### config.mk
export PLATFORM = ihp-sg13g2
export DESIGN_NAME = bidir_fifo_test_ctrl
export DESIGN_NICKNAME = d
export VERILOG_FILES = /design/src/rtl/bidir_fifo_test_ctrl.sv
export SDC_FILE = /design/constraint.sdc
export NUM_CORES = 1
export LEC_CHECK = 0
export BUFFER_PORTS_ARGS = -buffer_cell sg13g2_buf_2
export CAP_MARGIN = 5
export CORE_AREA = 18 18 253 256
export CTS_BUF_LIST = sg13g2_buf_8 sg13g2_buf_16
export DETAILED_ROUTE_END_ITERATION = 6
export DIE_AREA = 0 0 271 274
export PLACE_DENSITY = 0.66
export SLEW_MARGIN = 20
export SYNTH_ARGS = -nofsm -noshare
export SYNTH_HDL_FRONTEND = slang
export SYNTH_SLANG_ARGS = --single-unit
### constraint.sdc
create_clock -name okClk -period 17.4 [get_ports okClk]
set_input_delay 4.35 -clock okClk [delete_from_list [all_inputs] [get_ports okClk]]
set_output_delay 4.35 -clock okClk [all_outputs]
set_load 0.005 [all_outputs]
### src/rtl/bidir_fifo_test_ctrl.sv
// Sequencer for one bidirectional pipe-in/pipe-out FIFO throughput test.
// Gates pipe strobes into FIFO enables, tracks occupancy, times and reports.
module bidir_fifo_test_ctrl #(
  parameter int unsigned FIFO_DEPTH    = 2048,
  parameter int unsigned LEVEL_W       = 12,
  parameter int unsigned FLUSH_CYCLES  = 4,
  parameter int unsigned DRAIN_TIMEOUT = 100_000_000
) (
  input  logic               okClk,
  input  logic               reset,
  input  logic               cmd_start,
  input  logic               cmd_stop,
  input  logic [31:0]        xfer_len,
  input  logic               pipe_in_write,
  input  logic               pipe_out_read,
  output logic               fifo_rst,
  output logic               fifo_wr_en,
  output logic               fifo_rd_en,
  output logic [LEVEL_W-1:0] fifo_level,
  output logic [63:0]        clk_counts,
  output logic [31:0]        words_in,
  output logic [31:0]        words_out,
  output logic [31:0]        status
);

  localparam int unsigned FW =
    (FLUSH_CYCLES > 1) ? $clog2(FLUSH_CYCLES) : 1;
  localparam int unsigned TW = $clog2(DRAIN_TIMEOUT + 1);

  localparam logic [LEVEL_W-1:0] DEPTH_L = LEVEL_W'(FIFO_DEPTH);
  localparam logic [FW-1:0]      FL_LAST = FW'(FLUSH_CYCLES - 1);
  localparam logic [TW-1:0]      TO_L    = TW'(DRAIN_TIMEOUT);

  typedef enum logic [2:0] {
    S_IDLE  = 3'd0,
    S_FLUSH = 3'd1,
    S_RUN   = 3'd2,
    S_DRAIN = 3'd3,
    S_DONE  = 3'd4,
    S_ERROR = 3'd5
  } state_e;

  state_e             state_q, state_d;
  logic [31:0]        xfer_q, xfer_d;
  logic [FW-1:0]      flush_q, flush_d;
  logic [TW-1:0]      tout_q, tout_d;
  logic [LEVEL_W-1:0] level_q, level_d;
  logic [63:0]        clk_q, clk_d;
  logic [31:0]        win_q, win_d;
  logic [31:0]        wout_q, wout_d;
  logic               ovf_q, ovf_d;
  logic               udf_q, udf_d;
  logic               tmo_q, tmo_d;
  logic               abt_q, abt_d;
  logic               done_q, done_d;

  logic               run, drn;
  logic               wr_en, rd_en;
  logic               ovf_ev, udf_ev, tmo_ev;

  // State and datapath registers; async reset clears the whole test.
  always_ff @(posedge okClk or posedge reset) begin
    if (reset) begin
      state_q <= S_IDLE;
      xfer_q  <= '0;
      flush_q <= '0;
      tout_q  <= '0;
      level_q <= '0;
      clk_q   <= '0;
      win_q   <= '0;
      wout_q  <= '0;
      ovf_q   <= 1'b0;
      udf_q   <= 1'b0;
      tmo_q   <= 1'b0;
      abt_q   <= 1'b0;
      done_q  <= 1'b0;
    end else begin
      state_q <= state_d;
      xfer_q  <= xfer_d;
      flush_q <= flush_d;
      tout_q  <= tout_d;
      level_q <= level_d;
      clk_q   <= clk_d;
      win_q   <= win_d;
      wout_q  <= wout_d;
      ovf_q   <= ovf_d;
      udf_q   <= udf_d;
      tmo_q   <= tmo_d;
      abt_q   <= abt_d;
      done_q  <= done_d;
    end
  end

  // Strobe gating, counters and next-state selection.
  always_comb begin
    state_d = state_q;
    xfer_d  = xfer_q;
    flush_d = flush_q;
    tout_d  = tout_q;
    level_d = level_q;
    clk_d   = clk_q;
    win_d   = win_q;
    wout_d  = wout_q;
    ovf_d   = ovf_q;
    udf_d   = udf_q;
    tmo_d   = tmo_q;
    abt_d   = abt_q;
    done_d  = done_q;

    run    = (state_q == S_RUN);
    drn    = (state_q == S_DRAIN);
    wr_en  = run & pipe_in_write & (level_q < DEPTH_L);
    rd_en  = (run | drn) & pipe_out_read & (level_q != '0);
    ovf_ev = run & pipe_in_write & (level_q == DEPTH_L);
    udf_ev = (run | drn) & pipe_out_read & (level_q == '0);
    tmo_ev = drn & ~rd_en & ((tout_q + TW'(1)) == TO_L);

    if (wr_en) win_d = win_q + 32'd1;
    if (rd_en) wout_d = wout_q + 32'd1;
    if (wr_en && !rd_en) level_d = level_q + LEVEL_W'(1);
    if (rd_en && !wr_en) level_d = level_q - LEVEL_W'(1);
    if (run || drn) clk_d = clk_q + 64'd1;

    unique case (state_q)
      S_IDLE, S_DONE, S_ERROR: begin
        if (cmd_start) begin
          state_d = S_FLUSH;
          xfer_d  = xfer_len;
          flush_d = '0;
          tout_d  = '0;
          level_d = '0;
          clk_d   = '0;
          win_d   = '0;
          wout_d  = '0;
          ovf_d   = 1'b0;
          udf_d   = 1'b0;
          tmo_d   = 1'b0;
          abt_d   = 1'b0;
          done_d  = 1'b0;
        end
      end
      S_FLUSH: begin
        clk_d = '0;
        if (flush_q == FL_LAST) begin
          state_d = S_RUN;
        end else begin
          flush_d = flush_q + FW'(1);
        end
      end
      S_RUN: begin
        if (cmd_stop) begin
          state_d = S_DONE;
          abt_d   = 1'b1;
          done_d  = 1'b1;
        end else if (ovf_ev || udf_ev) begin
          state_d = S_ERROR;
          ovf_d   = ovf_ev;
          udf_d   = udf_ev;
        end else if (wr_en && xfer_q != '0 &&
                     (win_q + 32'd1) == xfer_q) begin
          state_d = S_DRAIN;
          tout_d  = '0;
        end
      end
      S_DRAIN: begin
        tout_d = rd_en ? '0 : tout_q + TW'(1);
        if (cmd_stop) begin
          state_d = S_DONE;
          abt_d   = 1'b1;
          done_d  = 1'b1;
        end else if (udf_ev || tmo_ev) begin
          state_d = S_ERROR;
          udf_d   = udf_ev;
          tmo_d   = tmo_ev;
        end else if (rd_en && (wout_q + 32'd1) == xfer_q) begin
          state_d = S_DONE;
          done_d  = 1'b1;
        end
      end
      default: state_d = S_IDLE;
    endcase
  end

  assign fifo_rst   = reset | (state_q == S_FLUSH);
  assign fifo_wr_en = wr_en;
  assign fifo_rd_en = rd_en;
  assign fifo_level = level_q;
  assign clk_counts = clk_q;
  assign words_in   = win_q;
  assign words_out  = wout_q;
  assign status     = 32'({level_q, 8'b0, done_q, abt_q, tmo_q,
                           udf_q, ovf_q, state_q});

endmodule

# After elaboration in Yosys (flattened, before gate mapping)
# Index checks and enable logic that the tools add are counted.
[totals]
out_inout_bits = 175
in_bits = 38
ff_bits = 209
word_cells = 136
[classes]
n_mux = 49
addsub = 7
n_bitwise = 11
n_lt_le_gt_ge = 1
reduce_logical = 30
eq_ne = 25
[ops]
columns = ["op", "count"]
rows = [
  ["$mux 32", 6],
  ["$mux 27", 5],
  ["$mux 64", 2],
  ["$pmux 64 s2", 1],
  ["$pmux 27 s3", 1],
  ["$add 32x1->32 const B", 2],
  ["$add 64x1->64 const B", 1],
  ["$eq 32x32->1", 2],
  ["$mux 12", 4],
  ["$reduce_bool 32->1", 1],
  ["$add 27x1->27 const B", 1],
  ["$eq 27x27->1 const B", 1],
  ["$mux 3", 8],
  ["$ne 2x2->1 const B", 7],
  ["$mux 1", 13],
  ["$add 12x1->12 const B", 1],
  ["$eq 12x12->1 const B", 1],
  ["$logic_not 12->1", 1],
  ["$lt 12x12->1 const B", 1],
  ["$pmux 3 s4", 1],
  ["$reduce_and 4->1", 3],
  ["$reduce_bool 12->1", 1],
  ["$sub 12x1->12 const B", 1],
  ["$reduce_and 5->1", 2],
  ["other kinds (27)", 56],
]

# Depth between registers and ports, before layout
# Gate-level depths: netlist (run 1).
[logic_depth]
depth_word = 11
depth_mapped = 13
mapped_depth_nobuf = 9

# Worst setup path before layout (run 1)
# Ideal clock, no wire load.
[synth_timing]
path_type = "input -> output"
start = "input port reset"
end = "output port fifo_rst"
required_time_ns = 13.050
stages = 2
path_slack_ns = 5.464
t_arrival_ns = 7.586
n_path_buf = 0
cell_sequence = "inv_1 o21ai_1"
[synth_between]
elab_chain_cells = 1
[synth_lines]
columns = ["element", "line", "rtl"]
rows = [
  ["start, declared", "10", "input logic reset,"],
  ["$or 1x1->1", "184", "assign fifo_rst = reset | (state_q == S_FLUSH);"],
  ["end, declared", "16", "output logic fifo_rst,"],
]
# Every way passes these cells.

# Final worst setup path (run 1)
[layout_timing]
start = "input port pipe_out_read"
end = "output port fifo_rd_en"
[layout_between]
elab_chain_cells = 2
[layout_lines]
columns = ["element", "line", "rtl"]
rows = [
  ["start, declared", "15", "input logic pipe_out_read,"],
  ["$and 1x1->1 (2 in a row)", "113", "rd_en = (run | drn) & pipe_out_read & (level_q != '0);"],
  ["end, declared", "18", "output logic fifo_rd_en,"],
]
# Every way passes these cells.

==> flow_summary.json, run 1 <==
{
  "cp-end-kind": "output port",
  "die_area_um2": 74300,
  "intPower_mw": 1.12,
  "p_leak_nw": 1930,
  "hold_violations": 0,
  "pwr-share-seq_pct": 53.4,
  "area_growth_pct": 9.25,
  "drv_cap": 0,
  "swShare_pct": 25.0,
  "cp_max_fo": 8,
  "fanout_violations": 0,
  "overflow": 0,
  "ios": 213,
  "required_ps": 13050,
  "grt_max_degree": 9,
  "wire_per_inst_um": 30.2,
  "rsz0062_at_grt": "no",
  "clockPowerShare_pct": 27.0,
  "cts_buffer_depth": 3,
  "ys_warn_count": 1,
  "multi_input_area_um2": 11500,
  "rows": 62,
  "hold_path.class": "flop to flop",
  "root_buffer": "buf_8",
  "report.final.slew_viol_count": 0,
  "dr_wl_metal4_um": 1660,
  "period_share_pct": 54.0,
  "clock_latency_ps": 300,
  "irDropWorstVdd_mv": 0.763,
  "numCtsBuffers": 32,
  "period_needed_ps": 9400,
  "worst_ep_arrival_time_ps": 5050,
  "drtAntennaViolNets": 0,
  "cts_tree": "done",
  "yosysUniqueCellTypes": 42,
  "max_freq_ghz": 0.106,
  "hpwl_um": 41200,
  "io_buffer_count": 200,
  "drt_pass1_iterations": 5,
  "p_per_area_nw_per_um2": 57.5,
  "dieWidth_um": 271,
  "die_y_um": 274,
  "syn_area_um2": 23900,
  "grt.total_usage_pct": 8.88,
  "grt_pass1_wl_um": 78700,
  "ys.flop_type": "dfrbpq_1",
  "num_vias": 10862,
  "status": "completed",
  "slew_headroom_pct": 79.1,
  "cts.reportedPaths.clkPinSlew_ps": 30,
  "final_cell_area_um2": 26100,
  "postCtsHoldBufs": 0,
  "cts_num_sinks": 209,
  "worst_slew_pin_slew_ps": 523,
  "gp_congestion": 0.569,
  "setup_tns_ps": 0,
  "pwr-share-comb_pct": 19.6,
  "synth-seq-cells": 209,
  "dr_wl_metal3_um": 22700,
  "n_antenna_cell": 0,
  "timing.hold.ws_ps": 283,
  "synth_cells": 1553,
  "final_common_cell": "dfrbpq_1",
  "h-tree-depth": 2,
  "drt-total-wl_um": 51700,
  "power_switching_uw": 375,
  "nNetsFinal": 1750,
  "crit_path_start_kind": "primary input",
  "via_per_inst": 6.34,
  "drcViolationCount": 0,
  "nFillCells": 3253,
  "start_util_pct": 43.5,
  "coreArea_um2": 55000,
  "cts_resized": 0,
  "synth.avg_cell_area_um2": 15.4,
  "setup_viol": 0,
  "antenna_found_initial": 0,
  "finClkSkew_ps": 11.0,
  "drive_gt1_share_pct": 14.7,
  "crit_type": "primary input to output port",
  "postPlaceCellArea_um2": 24700,
  "drtIter0Drc": 573,
  "post_cts.repair.setup_buffers": 0,
  "power_mw": 1.50,
  "nWellTaps": 0,
  "yosysSeqAreaShare_pct": 42.8,
  "grt_pass1_vias": 10918,
  "mostFrequentLayoutCells": "209 x dfrbpq_1, 208 x nor2_1, 200 x buf_2",
  "seqCellArea_um2": 10200,
  "metal2_length_um": 27300
}
[cells by family after synthesis]
group	share of synthesized area, %
other cells	0.0303
flops	42.8
mux	3.60
buf+inv	8.90
compound gates	6.04
xor+xnor	11.7
simple gates	27.0
[area by class of cell]
cell class	instances	area share, %
clock buffer	34	5.48
clock inverter	1	0.0208
inverter	59	1.23
multi-input combinational	1103	44.2
sequential	209	39.2
tie	12	0.333
timing repair buffer	295	9.58
[cells in the mapped netlist, types with 2 or more instances]
library cell | number | area (um^2)
dfrbpq_1 | 209 | 10200
nor2_1 | 208 | 1510
nand2_1 | 134 | 973
buf_1 | 124 | 900
xnor2_1 | 106 | 1540
xor2_1 | 86 | 1250
o21ai_1 | 83 | 753
nand3_1 | 72 | 653
inv_1 | 59 | 321
nor3_1 | 49 | 445
nand4_1 | 47 | 512
mux2_1 | 41 | 744
a21oi_1 | 36 | 327
nor4_1 | 34 | 370
nor2b_1 | 31 | 281
and2_1 | 26 | 236
buf_4 | 25 | 363
and4_1 | 24 | 348
nand2b_1 | 24 | 218
buf_2 | 17 | 154
and3_1 | 13 | 165
a22oi_1 | 12 | 130
or2_1 | 12 | 109
or3_1 | 11 | 140
a221oi_1 | 10 | 145
nand3b_1 | 10 | 127
buf_8 | 9 | 212
or4_1 | 8 | 116
a21o_1 | 7 | 88.9
nor4_2 | 6 | 131
mux2_2 | 4 | 79.8
buf_16 | 3 | 136
and4_2 | 2 | 32.7
dlygate4sd2_1 | 2 | 29.0
nor3_2 | 2 | 32.7
[power groups by stage]
stage	combinational [mW]	sequential, mW	clock (mW)
CTS	0.294	0.802	0.407
global placement	0.287	0.806	0
global route	0.327	0.811	0.424
finish	0.294	0.801	0.406
detailed placement	0.292	0.808	0
floorplan	0.250	0.763	0
[state kept, by name (all words and copies together) (netlist names)]
register    count
tout_q         27
xfer_q         32
abt_q           1
words_out      32
state_q         3
fifo_level     12
flush_q         2
words_in       32
clk_counts     64
done_q          1
tmo_q           1
ovf_q           1
udf_q           1
[critical path, cell delays in order]
cell	delay, ps
buf_2	60
nand2_1	110
or2_1	180
inv_1	200
buf_2	140
[final timing paths]
check	startpoint	endpoint	slack (ps)	depth (start not counted)
max	pipe_out_read	fifo_rd_en	8000	5
min	ovf_q	ovf_q	280	2
max reg2reg	words_in[6]	tout_q[2]	14240	11
min reg2reg	ovf_q	ovf_q	280	2
max in group asynchronous	reset	words_in[3]	11650	8
min in group asynchronous	reset	clk_counts[50]	4330	2
[per-layer routing]
metal   global-route usage (%)  up-vias  part of all wire (%)
Metal1                       -     5630                     -
Metal2                    22.1     4994                    53
Metal3                    14.1      238                    44
Metal4                   0.108        0                   3.2
Metal5                       0        -                     0
[through the flow]
stage                     cells  utilization (%)  worst slack, ps
final                      1713             47.5             8000
after global routing       1713             47.5             7930
after CTS                  1713             47.5             8000
after detailed placement   1678             44.9             8010
after global placement     1678             44.9             8040
after floorplan            1564                -             5460
(Power assumes the default switching activity.)
==> run 2, diff against run 1 <==
==> constraint.sdc (replaced) <==
create_clock -name okClk -period 9.78 [get_ports okClk]
set_input_delay 2.445 -clock okClk [delete_from_list [all_inputs] [get_ports okClk]]
set_output_delay 2.445 -clock okClk [all_outputs]
set_load 0.005 [all_outputs]
==> flow_summary.json, run 2 (synthesis gave the netlist of run 1 again) <==
{
  "ios": 213,
  "crit_type": "primary input to output port",
  "grt_max_degree": 9,
  "cts_resized": 0,
  "worst_slew_pin_slew_ps": 502,
  "io_buffer_count": 200,
  "stdcell_count": 1715,
  "setup_viol": 0,
  "hpwl_um": 41000,
  "cp_max_fo": 8,
  "h-tree-depth": 2,
  "hold_violations": 0,
  "fanout_violations": 0,
  "numCtsBuffers": 32,
  "dr_wl_metal4_um": 1520,
  "drtAntennaViolNets": 0,
  "crit_path_start_kind": "primary input",
  "drt_pass1_iterations": 5,
  "postCtsHoldBufs": 0,
  "area_growth_pct": 9.31,
  "grt_pass1_wl_um": 77500,
  "timing.hold.ws_ps": 291,
  "rows": 62,
  "cts_buffer_depth": 3,
  "top_layer_used": "Metal5",
  "num_vias": 10960,
  "n_antenna_cell": 0,
  "start_util_pct": 43.5,
  "period_needed_ps": 5550,
  "cts.reportedPaths.clkPinSlew_ps": 30,
  "status": "completed",
  "drtIter0Drc": 654,
  "cts_tree": "done",
  "mostFrequentLayoutCells": "209 x dfrbpq_1, 208 x nor2_1, 200 x buf_2",
  "root_buffer": "buf_8",
  "dr_wl_metal3_um": 22700,
  "overflow": 0,
  "nFillCells": 3242,
  "p_leak_nw": 1930,
  "cp-end-kind": "output port",
  "multi_input_area_um2": 11500,
  "setup_tns_ps": 0,
  "grt_pass1_vias": 10890,
  "rsz0062_at_grt": "no",
  "metal2_length_um": 26700,
  "max_freq_ghz": 0.180,
  "post_cts.repair.setup_buffers": 0,
  "dpl.cell_count": 1680,
  "finClkSkew_ps": 13.4,
  "die_area_um2": 74300,
  "slew_headroom_pct": 80.0,
  "final_util_pct": 47.5,
  "wire_per_inst_um": 29.7,
  "worst_ep_arrival_time_ps": 3110,
  "drt-total-wl_um": 51000,
  "required_ps": 7340,
  "gp_congestion": 0.569,
  "dieWidth_um": 271,
  "seqCellArea_um2": 10200,
  "nNetsFinal": 1752,
  "irDropWorstVdd_mv": 1.88,
  "antenna_found_initial": 0,
  "largest_reg_flops": 64,
  "grt.total_usage_pct": 8.73,
  "nWellTaps": 0,
  "clock_latency_ps": 310,
  "coreArea_um2": 55000,
  "via_per_inst": 6.39,
  "final_common_cell": "dfrbpq_1",
  "drive_gt1_share_pct": 14.7,
  "period_share_pct": 56.8,
  "hold_path.class": "flop to flop",
  "report.final.slew_viol_count": 0,
  "drcViolationCount": 0,
  "p_per_area_nw_per_um2": 102,
  "cts_num_sinks": 209,
  "die_y_um": 274,
  "drv_cap": 0
}
==> run 2: layout make-up <==
class | count | area share [%]
sequential | 209 | 39.2
inverter | 59 | 1.23
clock buffer | 34 | 5.48
timing repair buffer | 297 | 9.63
clock inverter | 1 | 0.0208
multi-input combinational | 1103 | 44.2
tie | 12 | 0.333
==> run 2: power breakdown <==
part	internal [mW]	switching [mW]
combinational	0.234	0.291
clock	0.466	0.248
sequential	1.30	0.121
==> run 2: path summary, 6_finish.rpt <==
path                                     from             end  slack [ps]  depth (start not counted)
min in group asynchronous               reset  clk_counts[50]        2460                          2
worst min register to register          tmo_q           tmo_q         290                          2
max in group asynchronous               reset       tout_q[5]        5910                          8
worst max-delay path            pipe_out_read      fifo_rd_en        4230                          5
worst max register to register    words_in[6]       tout_q[5]        6750                         11
worst min-delay path                    tmo_q           tmo_q         290                          2
==> run 2: critical path, cell delays in order <==
cell,delay (ps)
buf_2,60
nand2_1,100
or2_1,160
inv_1,200
buf_2,140
==> run 2: routing by layer <==
| metal | vias up | GRT usage (%) |
|---|---|---|
| Metal5 | - | 0 |
| Metal1 | 5629 | - |
| Metal4 | 8 | 0.295 |
| Metal3 | 247 | 14.0 |
| Metal2 | 5076 | 21.3 |
==> run 2: per-stage QoR <==
stage                     cell area [um^2]  power [mW]  setup WS, ps
after floorplan                      24000        1.80          1650
after global placement               24700        1.94          4230
after detailed placement             24700        1.96          4220
after CTS                            26100        2.67          4220
after global routing                 26100        2.77          4160
final                                26100        2.66          4230
